--- src/rtl/qual_pkg.sv ---
// Shared types and constants for the qual_v2 trigger qualifier.
//   state_t        : qualifier FSM states
//   QUAL_MODE_*    : combine-mode encodings for the 2-bit mode input
//                    (encoding 3 behaves as QUAL_MODE_EDGE)
package qual_pkg;

  typedef enum logic [2:0] {
    ST_INIT,
    ST_TRIGGER,
    ST_WRITE,
    ST_WRITE_ACK,
    ST_HOLDOFF,
    ST_DONE
  } state_t;

  localparam logic [1:0] QUAL_MODE_OR   = 2'd0;
  localparam logic [1:0] QUAL_MODE_AND  = 2'd1;
  localparam logic [1:0] QUAL_MODE_EDGE = 2'd2;

endpackage

--- src/rtl/qual_v2_if.sv ---
// Write handshake between the trigger qualifier and the memory writer.
//   write     : write request (qualifier -> writer)
//   write_ack : acknowledge   (writer -> qualifier), four-phase
//   trig_vec  : masked channels that caused the current/last write
// Modports: master = qualifier side, slave = memory writer side.
interface qual_v2_if #(
  parameter int unsigned L = 4
);

  logic         write;
  logic         write_ack;
  logic [L-1:0] trig_vec;

  modport master (output write, output trig_vec, input write_ack);
  modport slave  (input write, input trig_vec, output write_ack);

endinterface

--- src/rtl/qual_trig.sv ---
// Trigger combine logic: registers the previous din sample and qualifies
// din against the latched mask in the latched combine mode.
//   aclk, aresetn : clock, synchronous active-low reset
//   din           : raw trigger inputs
//   mask_r        : latched channel mask
//   mode_r        : latched combine mode (qual_pkg::QUAL_MODE_*)
//   trig          : trigger condition this cycle (combinational)
//   hit           : channels that satisfy the condition (rising bits in edge mode)
module qual_trig
  import qual_pkg::*;
#(
  parameter int unsigned L = 4
) (
  input  logic         aclk,
  input  logic         aresetn,
  input  logic [L-1:0] din,
  input  logic [L-1:0] mask_r,
  input  logic [1:0]   mode_r,
  output logic         trig,
  output logic [L-1:0] hit
);

  logic [L-1:0] din_q;
  logic [L-1:0] m;
  logic [L-1:0] rise;

  // Sampled every cycle regardless of FSM state, so an input already high
  // at arm time is never seen as a rising edge.
  always_ff @(posedge aclk) begin
    if (!aresetn) din_q <= '0;
    else          din_q <= din;
  end

  always_comb begin
    m    = din & mask_r;
    rise = din & ~din_q & mask_r;
    trig = 1'b0;
    hit  = m;
    case (mode_r)
      QUAL_MODE_OR:  trig = |m;
      QUAL_MODE_AND: trig = (mask_r != '0) && (m == mask_r);
      default: begin
        trig = |rise;
        hit  = rise;
      end
    endcase
  end

endmodule

--- src/rtl/qual_v2.sv ---
// Trigger qualifier for the capture buffer path. Qualifies L trigger inputs,
// runs a four-phase write/write_ack handshake per qualified trigger, and
// applies a programmable holdoff and write-count limit.
// Optional feature macro: QUAL_ACK_TIMEOUT_EN (ack timeout after TOUT cycles
// in WRITE, sets sticky err and ends in DONE).
//   aclk, aresetn : clock, synchronous active-low reset
//   start         : level arm/abort
//   mask, mode    : channel mask and combine mode, latched at arm
//   holdoff, nmax : idle cycles after each write / write limit (0 = none)
//   din           : trigger inputs
//   bus           : write handshake (write, write_ack, trig_vec)
//   nwrites       : completed writes since arm
//   busy, done    : state decodes
//   err           : sticky ack-timeout flag (0 without the macro)
module qual_v2
  import qual_pkg::*;
#(
  parameter int unsigned L    = 4,
  parameter int unsigned NCNT = 16,
  parameter int unsigned TOUT = 1024
) (
  input  logic            aclk,
  input  logic            aresetn,
  input  logic            start,
  input  logic [L-1:0]    mask,
  input  logic [1:0]      mode,
  input  logic [NCNT-1:0] holdoff,
  input  logic [NCNT-1:0] nmax,
  input  logic [L-1:0]    din,
  qual_v2_if.master       bus,
  output logic [NCNT-1:0] nwrites,
  output logic            busy,
  output logic            done,
  output logic            err
);

  state_t          state, next;
  logic [L-1:0]    mask_r;
  logic [1:0]      mode_r;
  logic [NCNT-1:0] holdoff_r;
  logic [NCNT-1:0] nmax_r;
  logic [NCNT-1:0] hcnt;
  logic [L-1:0]    trig_vec_r;
  logic            trig;
  logic [L-1:0]    hit;
  logic            tout_hit;

  qual_trig #(.L(L)) u_trig (
    .aclk   (aclk),
    .aresetn(aresetn),
    .din    (din),
    .mask_r (mask_r),
    .mode_r (mode_r),
    .trig   (trig),
    .hit    (hit)
  );

  always_ff @(posedge aclk) begin
    if (!aresetn) state <= ST_INIT;
    else          state <= next;
  end

  always_comb begin
    next = state;
    case (state)
      ST_INIT:    if (start) next = ST_TRIGGER;
      ST_TRIGGER: begin
        if (!start)    next = ST_INIT;
        else if (trig) next = ST_WRITE;
      end
      ST_WRITE: begin
        if (bus.write_ack) next = ST_WRITE_ACK;
        else if (tout_hit) next = ST_DONE;
      end
      ST_WRITE_ACK: begin
        // nwrites already includes the write that was just acknowledged
        if (!bus.write_ack) begin
          if (nmax_r != '0 && nwrites == nmax_r) next = ST_DONE;
          else if (holdoff_r != '0)              next = ST_HOLDOFF;
          else                                   next = ST_TRIGGER;
        end
      end
      ST_HOLDOFF: begin
        if (!start)                 next = ST_INIT;
        else if (hcnt == holdoff_r) next = ST_TRIGGER;
      end
      ST_DONE:    if (!start) next = ST_INIT;
      default:    next = ST_INIT;
    endcase
  end

  always_ff @(posedge aclk) begin
    if (!aresetn) begin
      mask_r     <= '0;
      mode_r     <= '0;
      holdoff_r  <= '0;
      nmax_r     <= '0;
      nwrites    <= '0;
      trig_vec_r <= '0;
      hcnt       <= '0;
    end else begin
      if (state == ST_INIT && start) begin
        mask_r    <= mask;
        mode_r    <= mode;
        holdoff_r <= holdoff;
        nmax_r    <= nmax;
        nwrites   <= '0;
      end
      if (state == ST_TRIGGER && next == ST_WRITE) trig_vec_r <= hit;
      if (state == ST_WRITE && bus.write_ack) nwrites <= nwrites + NCNT'(1);
      // Counts 1..holdoff_r while in HOLDOFF; exit when it equals holdoff_r
      hcnt <= (state == ST_HOLDOFF) ? hcnt + NCNT'(1) : NCNT'(1);
    end
  end

  assign bus.write    = (state == ST_WRITE);
  assign bus.trig_vec = trig_vec_r;
  assign busy = (state inside {ST_TRIGGER, ST_WRITE, ST_WRITE_ACK, ST_HOLDOFF});
  assign done = (state == ST_DONE);

`ifdef QUAL_ACK_TIMEOUT_EN
  localparam int unsigned TW = $clog2(TOUT + 1);
  logic [TW-1:0] tcnt;
  logic          err_r;

  // tcnt counts WRITE cycles already completed without an ack
  always_ff @(posedge aclk) begin
    if (!aresetn) begin
      tcnt  <= '0;
      err_r <= 1'b0;
    end else begin
      tcnt <= (state == ST_WRITE) ? tcnt + TW'(1) : '0;
      if (state == ST_INIT && start) err_r <= 1'b0;
      else if (tout_hit)             err_r <= 1'b1;
    end
  end

  assign tout_hit = (state == ST_WRITE) && !bus.write_ack && (tcnt == TW'(TOUT - 1));
  assign err      = err_r;
`else
  logic unused_tout;
  assign unused_tout = |TOUT;
  assign tout_hit    = 1'b0;
  assign err         = 1'b0;
`endif

endmodule

--- src/flat_wrapper.sv ---
// flat-port wrapper written by rule: the top's interface ports become plain ports
module qual_v2_flat import qual_pkg::*;
#(
  parameter int unsigned L    = 4,
  parameter int unsigned NCNT = 16,
  parameter int unsigned TOUT = 1024
)
  (aclk, aresetn, start, mask, mode, holdoff, nmax, din, nwrites, busy, done, err, bus_write, bus_trig_vec, bus_write_ack);
  qual_v2_if #(.L(L)) bus_i ();
  input  logic aclk;
  input  logic aresetn;
  input  logic start;
  input  logic [L-1:0] mask;
  input  logic [1:0] mode;
  input  logic [NCNT-1:0] holdoff;
  input  logic [NCNT-1:0] nmax;
  input  logic [L-1:0] din;
  output logic [NCNT-1:0] nwrites;
  output logic busy;
  output logic done;
  output logic err;
  output wire logic [$bits(bus_i.write)-1:0] bus_write;
  output wire logic [$bits(bus_i.trig_vec)-1:0] bus_trig_vec;
  input wire logic [$bits(bus_i.write_ack)-1:0] bus_write_ack;
  assign bus_write = bus_i.write;
  assign bus_trig_vec = bus_i.trig_vec;
  assign bus_i.write_ack = bus_write_ack;
  qual_v2 #(.L(L), .NCNT(NCNT), .TOUT(TOUT)) u_core (.aclk(aclk), .aresetn(aresetn), .start(start), .mask(mask), .mode(mode), .holdoff(holdoff), .nmax(nmax), .din(din), .bus(bus_i), .nwrites(nwrites), .busy(busy), .done(done), .err(err));
endmodule
--- config.mk ---
export PLATFORM = ihp-sg13g2
export DESIGN_NAME = qual_v2_flat
export DESIGN_NICKNAME = d
export VERILOG_FILES = /design/src/rtl/qual_pkg.sv /design/src/rtl/qual_v2_if.sv /design/src/rtl/qual_trig.sv /design/src/rtl/qual_v2.sv /design/src/flat_wrapper.sv
export SDC_FILE = /design/constraint.sdc
export NUM_CORES = 1
export LEC_CHECK = 0
export BUFFER_PORTS_ARGS = -buffer_cell sg13g2_buf_1
export CAP_MARGIN = 20
export CORE_ASPECT_RATIO = 0.8
export CORE_MARGIN = 25
export CORE_UTILIZATION = 40
export DETAILED_ROUTE_END_ITERATION = 6
export PLACE_DENSITY_LB_ADDON = 0.15
export SYNTH_ARGS = -nofsm -noshare
export SYNTH_HDL_FRONTEND = slang
export SYNTH_SLANG_ARGS = --single-unit
--- constraint.sdc ---
create_clock -name aclk -period 1.85 [get_ports aclk]
set_clock_uncertainty 0.15 [all_clocks]
set_input_delay 0.4625 -clock aclk [delete_from_list [all_inputs] [get_ports aclk]]
set_output_delay 0.4625 -clock aclk [all_outputs]
set_load 0.02 [all_outputs]
# [Yosys cells after proc, flatten, opt, wreduce, memory -nomap -nowiden]
# Index checks and enable logic that the tools add are counted.
[word_totals] out_inout_bits=24 reg_bits=81 inputBits=46
[classes] n_eq_ne=10 reduce_logical=16 n_bitwise=4 n_addsub=2 mux=16
[ops] cell="16-bit by 1-bit adder with 16-bit output, second input constant" n=2
[ops] cell="16-bit == test" n=2
[ops] cell="16-bit two-way mux" n=2
[ops] cell="16-bit nonzero test" n=2
[ops] cell="3-bit two-way mux" n=10
[ops] cell="3-bit one-hot mux with 6 select lines" n=1
[ops] cell="4-bit bitwise AND" n=3
[ops] cell="3-bit by 2-bit == test with 1-bit output, second input constant" n=3
[ops] cell="4-bit nonzero test" n=2
[ops] cell="4-bit OR reduction" n=2
[ops] cell="3-bit == test, second input constant" n=2
[ops] cell="1-bit logical AND" n=5
[ops] cell="4-bit == test" n=1
[ops] cell="4-bit two-way mux" n=1
[ops] cell="4-bit NOT" n=1
[ops] cell="3-bit by 1-bit == test with 1-bit output, second input constant" n=1
[ops] cell="3-bit zero test" n=1
[ops] cell="2-bit by 1-bit == test with 1-bit output, second input constant" n=1
[ops] cell="2-bit zero test" n=1
[ops] cell="1-bit one-hot mux with 2 select lines" n=1
[ops] cell="2-bit AND reduction" n=1
[ops] cell="2-bit nonzero test" n=1
[ops] cell="2-bit OR reduction" n=1
[ops] cell="1-bit two-way mux" n=1

# [Depth between registers and ports, before layout]
# Gate-level depths: netlist of the first run.
[logic_depth] word_depth=10 depth_mapped=9 mapped_depth_nobuf=6

# [Modules after synthesis]
# Synthesis of the first run repeated with hierarchy kept, for this count alone.
[hier_totals] hier_cells=460 area_unflattened_um2=8157.5
[by_module_without_submodules] mod="qual_v2" cells_each=429 n_inst=1 area_each_um2=7703.9 seq_area_each_um2=3772.1
[by_module_without_submodules] mod="qual_trig" cells_each=31 n_inst=1 area_each_um2=453.6 seq_area_each_um2=196.0

# [Worst setup path after synthesis of the first run]
# Ideal clock, no wire load.
[synth_timing] path_kind="register to register" from="reg u_core.hcnt[0]" to="reg u_core.hcnt[15]" n_path_buf=3 stages_incl_launch_ff=10 synth_period_minus_slack_ns=1.546 required_time_ns=1.576 arrival_ns=1.272 setup_slack_ns=0.304 setup_time_ns=0.124 cell_sequence="dfrbpq_1 -> buf_8 -> nand4_1 -> buf_4 -> nor4_2 -> and4_1 -> buf_8 -> and4_2 -> nand3b_1 -> a21oi_1"
[synth_between] elab_chain_cells=1
[synth_lines] item="start, declared" line_no="qual_v2.sv:42" rtl="logic [NCNT-1:0] hcnt;"
[synth_lines] item="start signal, assigned" line_no="qual_v2.sv:112" rtl="hcnt <= (state == ST_HOLDOFF) ? hcnt + NCNT'(1) : NCNT'(1);"
[synth_lines] item="16-bit by 1-bit adder with 16-bit output" line_no="qual_v2.sv:112"
# No other way between the ends.
# A chain may end at the register's enable or synchronous reset.

# [Worst setup path in the final report of the first run]
[layout_timing] from="reg u_core.state[2]" to="out done"
[layout_between] elab_chain_cells=1
[layout_lines] item="start, declared" line_no="qual_v2.sv:37" rtl="state_t state, next;"
[layout_lines] item="start signal, assigned" line_no="qual_v2.sv:60" rtl="else state <= next;"
[layout_lines] item="3-bit == test" line_no="qual_v2.sv:119" rtl="assign done = (state == ST_DONE);"
[layout_lines] item="end, declared" line_no="flat_wrapper.sv:20" rtl="output logic done;"
# No other way between the ends.

==> summary.md, run 1 <==
The run gives 0 as the setup-violating endpoint count in the final report. The worst hold path passes through 2 cells. The count of maximum capacitance violations is 0, and the relative slew slack is 0.844. The highest ir drop seen on vdd was 0.00630 V. After clock tree synthesis, the flow added hold-fix buffers numbering 0. After global routing the overflow that remains totals 0. In this run the register-to-register setup slack is 270 ps. STA classifies the critical path endpoint as an output pin. The run gives 81 as the sink count of the clock tree. For this design, the slowest cell found on the critical path is sg13g2_dfrbpq_1. The run gives 12.5 mm as the half-perimeter wire length of the detailed placement result. The share of cells above drive strength 1 was 0.0363; the placer congestion estimate was 0.516. The largest total area in the synthesized netlist belongs to sg13g2_dfrbpq_1. The worst path buffer plus inverter count works out to 1. The kind of critical path was register to output pin. The cell sitting at the root of the clock tree is a sg13g2_buf_8. Area used by multi-input combinational logic: 3640 um^2.

The synthesized netlist cell count is 453. The final critical delay including setup and external delays came out at 1600 ps. The sequential power share is 0.529, and the delay of the slowest critical-path stage is 260 ps. The largest net degree at the start of global routing was 17; the power per cell area was 479 nW/um^2. For the worst-skew pair, the clock arrives at the later sink with an insertion delay of 300 ps.

The first global-routing pass estimated 24.8 mm of wire. The logs give 70 for the number of placed I/O pins and 0.0605 for the global-route total usage across every layer. The terminating pin of the worst hold path is u_core.bus.trig_vec[0]. The area fraction of the dominant cell type after synthesis was 0.498; the total negative slack was 0 ps. Dividing the detail-routed via count by the number of cells gives 5.41. Fill cells in the final layout number 1149. The switching share of power works out to 0.166. Broken down by cell family, the worst path's largest delay share belongs to simple AND/OR/NAND/NOR gates. TritonCTS built the clock tree. In this run the number of cells on the critical path is 3. The highest attainable clock frequency was 0.624 GHz; the static leakage was 653 nW. Across the placement rows, the number of tap cells is 0. The tools report the via count of the first global-routing pass as 3646. Final cycle utilization of the critical path: 0.867.

From synthesis to final layout, the design area changed by 23.5%. The final reports fail on fanout limit. The clock passes through at most 2 buffers.

Of all nets on the critical path, the largest fanout is 8. The number of setup buffers added after CTS is 0. Data arrives at the worst endpoint at 990 ps. Row generation in the floorplan step produced 33 rows. After detailed routing, the average wire length per cell comes to 24.5 um.

For this block, the initial DRC count from the detailed router was 131. For this run, the leading register cell type out of synthesis is sg13g2_dfrbpq_1. In this run, synthesis produced a sequential element count of 81.

The pre-antenna-repair detailed-routing pass consisted of 4 iterations. The tightest min-delay check is of the register to register type. The post-route total power came out at 4.71 mW. For the final hold violation count, the log shows 0.

Measured along the y axis, the die boundary spans 176 um. The final routed wirelength across all metal layers was 15.5 mm. Registers take 3970 um^2.

After clock tree synthesis, the clock-pin slew on the worst setup and hold paths is 30 ps. In this run the critical register-to-register path is launched from u_core.nwrites[2]. By area the synthesized netlist is led by sg13g2_dfrbpq_1 50%, sg13g2_mux2_1 8.9%, sg13g2_xnor2_1 5.3%. STA puts the critical path data required time at 1240 ps.

The most common cell in the synthesized netlist is sg13g2_dfrbpq_1. The logic depth of the worst register-to-register path is 6, and the core occupancy in the finished layout is 0.502. In this run the critical register-to-register path is captured at u_core.nwrites[15]. Final net count: 667.

In the detailed route, the total length drawn on Metal4 is 158 um. The logs give 0 for the final-report max-slew violation count and 0 for the number of antenna cells inserted. The critical path startpoint category was a register.

After detailed routing, the number of remaining DRC violations is 0. The run gives 0.407 as the initial standard-cell utilization of the core. CTS built an H-tree with a depth of 4. The run finished, with violations left. The number of different library cells used by synthesis comes to 35. The tools report the combinational share of power as 0.063. The max-fanout violation count was 1; the TritonCTS buffer count was 17. The startpoint identified for the worst hold timing path is u_core.bus.trig_vec[0]. Setup repair after global routing left no endpoint under its margin. The finished cells cover 9840 um^2. The number of cells upsized or downsized after cts came out at 0.

The detailed-route via count is 3427. Die width: 208 um. Cell area reported after detailed placement: 9000 um^2. For this block, wires on Metal2 add up to 7.77 mm. The count of buffers inserted at the top-level ports is 68, and the number of antenna violations at the first check in global routing is 0.

For the pin with the worst max-slew slack, the measured transition is 391 ps. The tools report the die footprint as 36600 um^2. For the portion of the post-synthesis area used by sequential elements, the log shows 0.498. In this run the remaining antenna-violating nets after routing total 0. Walking the worst path, the cells encountered are nor2b_1 -> and2_1 -> buf_1. The post-synthesis average cell area came out at 17.6 um^2. The area of the core was 19600 um^2; the switching power total was 784 uW.

The synthesized netlist occupies a cell area of 7960 um^2. The internal power of the cells totals 3.92 mW. The relative contribution of the clock network to total power is 0.408. In the detailed route, the total length drawn on Metal3 is 7.60 mm. Counting instances in the post-synthesis netlist gives the leading cell types as 81 x sg13g2_dfrbpq_1, 46 x sg13g2_and2_1, 39 x sg13g2_mux2_1, 33 x sg13g2_nor2_1.

Count of warnings emitted by yosys: 1.
## placed cells by master (no fill, tap or decap), types with 2 or more instances in the layout
master	instances
sg13g2_nor3_1	8
sg13g2_xor2_1	18
sg13g2_a21oi_1	29
sg13g2_nor2_1	33
sg13g2_nor4_1	16
sg13g2_nor2b_1	7
sg13g2_and4_1	2
sg13g2_tiehi	81
sg13g2_dfrbpq_1	81
sg13g2_nand2b_1	9
sg13g2_nand4_1	16
sg13g2_a21o_1	2
sg13g2_buf_1	96
sg13g2_inv_1	28
sg13g2_nand3_1	10
sg13g2_and3_1	2
sg13g2_xnor2_1	29
sg13g2_and2_1	46
sg13g2_mux2_1	39
sg13g2_nand2_1	25
sg13g2_a22oi_1	5
sg13g2_o21ai_1	13
sg13g2_nand3b_1	11
sg13g2_buf_16	16
## how the worst max path moves through the flow
stage / slack, ps / from / to
detailed placement: 70 / din[0] / u_core.bus.trig_vec[1]
floorplan: 300 / u_core.hcnt[0] / u_core.hcnt[15]
CTS: 230 / u_core.state[2] / done
finish: 250 / u_core.state[2] / done
global placement: 160 / start / u_core.bus.trig_vec[3]
global route: 130 / u_core.hcnt[0] / u_core.hcnt[15]
## power groups by stage
| stage | Combinational (mW) | Clock (mW) | Sequential (mW) |
|---|---|---|---|
| floorplan | 0.228 | 0 | 2.50 |
| global placement | 0.290 | 0 | 2.51 |
| detailed placement | 0.295 | 0 | 2.51 |
| CTS | 0.297 | 1.95 | 2.49 |
| global route | 0.332 | 2.04 | 2.50 |
| finish | 0.297 | 1.92 | 2.49 |
## worst min-delay path: stages (launching register included)
cell             delay, ps
sg13g2_dfrbpq_1        170
sg13g2_nand2b_1         40
sg13g2_a21oi_1          50
## registers in the layout, indices dropped and copies added (netlist names)
signal,count
u_core.u_trig.din_q,4
u_core.nwrites,16
u_core.mask_r,4
u_core.nmax_r,16
u_core.mode_r,2
u_core.hcnt,16
u_core.state,3
u_core.bus.trig_vec,4
u_core.holdoff_r,16
## metrics by stage
stage / worst slack, ps / hold WS, ps / std cells
4_1_cts: 225 / 155 / 634
2_1_floorplan: 304 / 156 / 533
3_3_place_gp: 155 / 140 / 602
6_report: 246 / 148 / 634
5_1_grt: 129 / 171 / 634
3_5_place_dp: 68.6 / 148 / 602
## logic make-up after synthesis
kind of cell | synth area share
mux | 0.0889
other cells | 0.00182
compound gates | 0.0597
buf+inv | 0.0424
xor+xnor | 0.0857
simple gates | 0.223
flops | 0.498
## metal layers
| metal | track usage | up-vias | part of all wire |
|---|---|---|---|
| Metal3 | 0.109 | 40 | 0.49 |
| Metal4 | 0 | 0 | 0.010 |
| Metal1 | - | 1882 | - |
| Metal5 | 0 | - | 0 |
| Metal2 | 0.135 | 1505 | 0.50 |
## layout make-up
type,count,area share
clock buffers,17,0.0762
multi-input cells,327,0.370
repair buffers,98,0.0732
flip-flops and latches,81,0.403
inverters,14,0.00793
clock inverters,15,0.00830
tie cells,82,0.0605
Power figures use the tool's default switching activity.
==> run 2: changes to the inputs <==
CORE_MARGIN = 22   (was 25)
TNS_END_PERCENT = 10   (was not set)
==> summary.md, run 2 (synthesis results as in run 1) <==
The layout filler cell count was 1156 (was 1149). The tools report the highest attainable clock frequency as 0.610 GHz (was 0.624 GHz). Most used cells in the layout excluding fill and tap cells: 92 x sg13g2_buf_1, 81 x sg13g2_dfrbpq_1, 81 x sg13g2_tiehi, 46 x sg13g2_and2_1, 39 x sg13g2_mux2_1 (was 96 x sg13g2_buf_1, 81 x sg13g2_dfrbpq_1, 81 x sg13g2_tiehi, 46 x sg13g2_and2_1, 39 x sg13g2_mux2_1).

The delay of the slowest critical-path stage is 260 ps (about the same), and the row count is 33 (unchanged). The placer congestion estimate was 0.519 (was 0.516); the final-report max-slew violation count was 0 (unchanged). The clock root buffer master is sg13g2_buf_8 (unchanged). Number of vias per cell after detailed routing: 5.39 (was 5.41).

The static leakage is 655 nW (was 653 nW), and the number of antenna cells inserted is 0 (unchanged). The dominant delay contributor by cell family on the critical path is simple AND/OR/NAND/NOR gates (unchanged). The relative area change from synthesis to final layout is 24.1% (was 23.5%), and the TritonCTS buffer count is 17 (unchanged).

The maximum fanout along the worst path was 5 (was 8); the DRC violation count after routing was 0 (unchanged). The initial standard-cell utilization of the core is 0.405 (was 0.407), and the global-route total usage across every layer is 0.0624 (was 0.0605). The via count of the first global-routing pass came out at 3670 (was 3646). Violations in the final reports: fanout limit (unchanged). Area taken by flip-flops and latches: 3970 um^2 (unchanged). The logs give 0 (unchanged) for the total global routing overflow and 0 (unchanged) for the count of maximum capacitance violations. The share of cells above drive strength 1 came out at 0.0426 (was 0.0363). Endpoint class of the critical path: a register (was an output pin). The logic depth of the worst register-to-register path is 6 (unchanged), and the slew of the pin with the lowest slew margin is 329 ps (was 391 ps).

The run gives 1870 ps (was 1240 ps) as the data required time at the worst endpoint. The detailed-route via count came out at 3420 (was 3427). The tools report the critical path startpoint category as a register (unchanged). The number of buffers inserted to repair setup after CTS is 0 (unchanged).

The tools report the setup-violating endpoint count in the final report as 0 (unchanged). The number of placed I/O pins was 70 (unchanged). The wire length of the first global-routing pass came out at 24.2 mm (was 24.8 mm). The cell depth of the worst setup path is 6 (was 3).

Number of stages on the worst hold path: 2 (unchanged). The kind of critical path was register to register (was register to output pin). The Metal4 wire length was 166 um (was 158 um). The tools report the final hold violation count as 0 (unchanged). Setup repair after global routing left no endpoint under its margin. The post-route total power is 4.72 mW (was 4.71 mW), and the sink count of the clock tree is 81 (unchanged). The worst-case register-to-register setup slack was 210 ps (was 270 ps); the power per cell area was 478 nW/um^2 (was 479 nW/um^2).

Termination of the worst setup path: u_core.hcnt[15] (was done). The worst-skew pair later-pin latency came out at 300 ps (about the same). The tools report the origin of the worst setup path as u_core.hcnt[1] (was u_core.state[2]). The Metal2 routed wirelength after detailed routing is 7.66 mm (was 7.77 mm), and the final routed wirelength across all metal layers is 15.3 mm (was 15.5 mm). The run gives 0 (unchanged) as the remaining antenna violation count after routing.

The tools report the reg-to-reg startpoint as u_core.hcnt[1] (was u_core.nwrites[2]). The highest ir drop seen on vdd is 0.00663 V (was 0.00630 V). The tools report the number of antenna violations at the first check in global routing as 0 (unchanged). The count of buffers inserted at the top-level ports came out at 68 (unchanged). The final critical delay including setup and external delays is 1640 ps (was 1600 ps), and the number of design-rule violations left by the first detailed-router iteration is 135 (was 131).

The die extent in y is 170 um (was 176 um), and the routed wirelength normalized by instance count is 24.1 um (was 24.5 um). The total negative slack was 0 ps (unchanged); the worst path buffer plus inverter count was 0 (was 1). The total of hold buffers inserted after clock tree synthesis came out at 0 (unchanged). The tools report the routed length on Metal3 as 7.44 mm (was 7.60 mm). The tools report the number of H-tree levels as 4 (unchanged). The die width is 202 um (was 208 um).

The slowest library cell on the worst path is sg13g2_and4_1 (was sg13g2_dfrbpq_1). The largest net degree at the start of global routing was 17 (unchanged). The max-fanout violation count is 1 (unchanged). The class of the tightest hold or removal check is register to register (unchanged). For the area of the core, the log shows 19600 um^2 (about the same).

The relative slew slack is 0.869 (was 0.844). Series of cell instances along the critical path: nand4_1 -> nor4_2 -> and4_1 -> and4_2 -> nand3b_1 -> a21oi_1 (was nor2b_1 -> and2_1 -> buf_1). The run gives 667 (unchanged) as the final net count. The number of buffers on the longest clock path came out at 2 (unchanged). The tools report the terminus of the critical flop-to-flop path as u_core.hcnt[15] (was u_core.nwrites[15]). Half-perimeter wire length of the detailed placement result: 12.1 mm (was 12.5 mm). The flow ran to the end, but the final reports show violations. The tools report the die footprint as 34300 um^2 (was 36600 um^2). Final cycle utilization of the critical path: 0.886 (was 0.867).

The most common cell after layout, fill and taps aside was sg13g2_buf_1 (unchanged). The number of cells upsized or downsized after cts came out at 0 (unchanged). For the area used by multi-input combinational logic, the log shows 3640 um^2 (unchanged). Number of tap cells added at floorplan: 0 (unchanged). The final hold slack is 148 ps (about the same), and the clock slew at the register clock pins of the worst setup and hold paths is 30 ps (about the same). The worst path arrival time came out at 1660 ps (was 990 ps). TritonCTS built the clock tree. The first-pass detailed-route iteration total is 4 (unchanged).
## run 2: cell count changes in the layout (fill, tap and decap cells not counted)
| cell | previous run | this run |
|---|---|---|
| sg13g2_buf_8 | 1 | 2 |
| sg13g2_buf_2 | 1 | 0 |
| sg13g2_buf_1 | 96 | 92 |
| sg13g2_buf_4 | 1 | 5 |
## run 2: per-stage QoR
step	std cells	instance area [um^2]	setup slack, ps	util
2_1_floorplan	533	8540	304	-
3_3_place_gp	602	9050	181	0.461
3_5_place_dp	602	9050	127	0.461
4_1_cts	634	9880	204	0.503
5_1_grt	634	9880	93.2	0.503
6_report	634	9880	210	0.503
## run 2: metal layers
layer / vias up / GRT usage / share of wire
Metal2: 1503 / 0.148 / 0.50
Metal4: 0 / 0.000132 / 0.011
Metal3: 34 / 0.107 / 0.49
Metal1: 1883 / - / -
Metal5: - / 0 / 0
## run 2: worst min path at each step
stage                            from                     end
2_1_floorplan          u_core.hcnt[5]          u_core.hcnt[5]
3_3_place_gp   u_core.bus.trig_vec[0]  u_core.bus.trig_vec[0]
3_5_place_dp   u_core.bus.trig_vec[3]  u_core.bus.trig_vec[3]
4_1_cts        u_core.bus.trig_vec[2]  u_core.bus.trig_vec[2]
5_1_grt        u_core.bus.trig_vec[2]  u_core.bus.trig_vec[2]
6_report       u_core.bus.trig_vec[3]  u_core.bus.trig_vec[3]
## run 2: where the power goes
| group | switching (mW) | internal, mW |
|---|---|---|
| Combinational | 0.138 | 0.166 |
| Clock | 0.604 | 1.32 |
| Sequential | 0.0419 | 2.45 |
| Total | 0.785 | 3.93 |
## run 2: final cells by class
type                       count  area share
clock buffer                  17      0.0758
clock inverter                15     0.00826
inverter                      14     0.00790
multi-input combinational    327       0.369
sequential                    81       0.402
tie                           82      0.0602
timing repair buffer          98      0.0773
## run 2: worst reg2reg max path, stage delays in order (launching register included)
cell,delay (ps)
sg13g2_dfrbpq_1,230
sg13g2_nand4_1,220
sg13g2_nor4_2,230
sg13g2_and4_1,260
sg13g2_and4_2,230
sg13g2_nand3b_1,100
sg13g2_a21oi_1,80
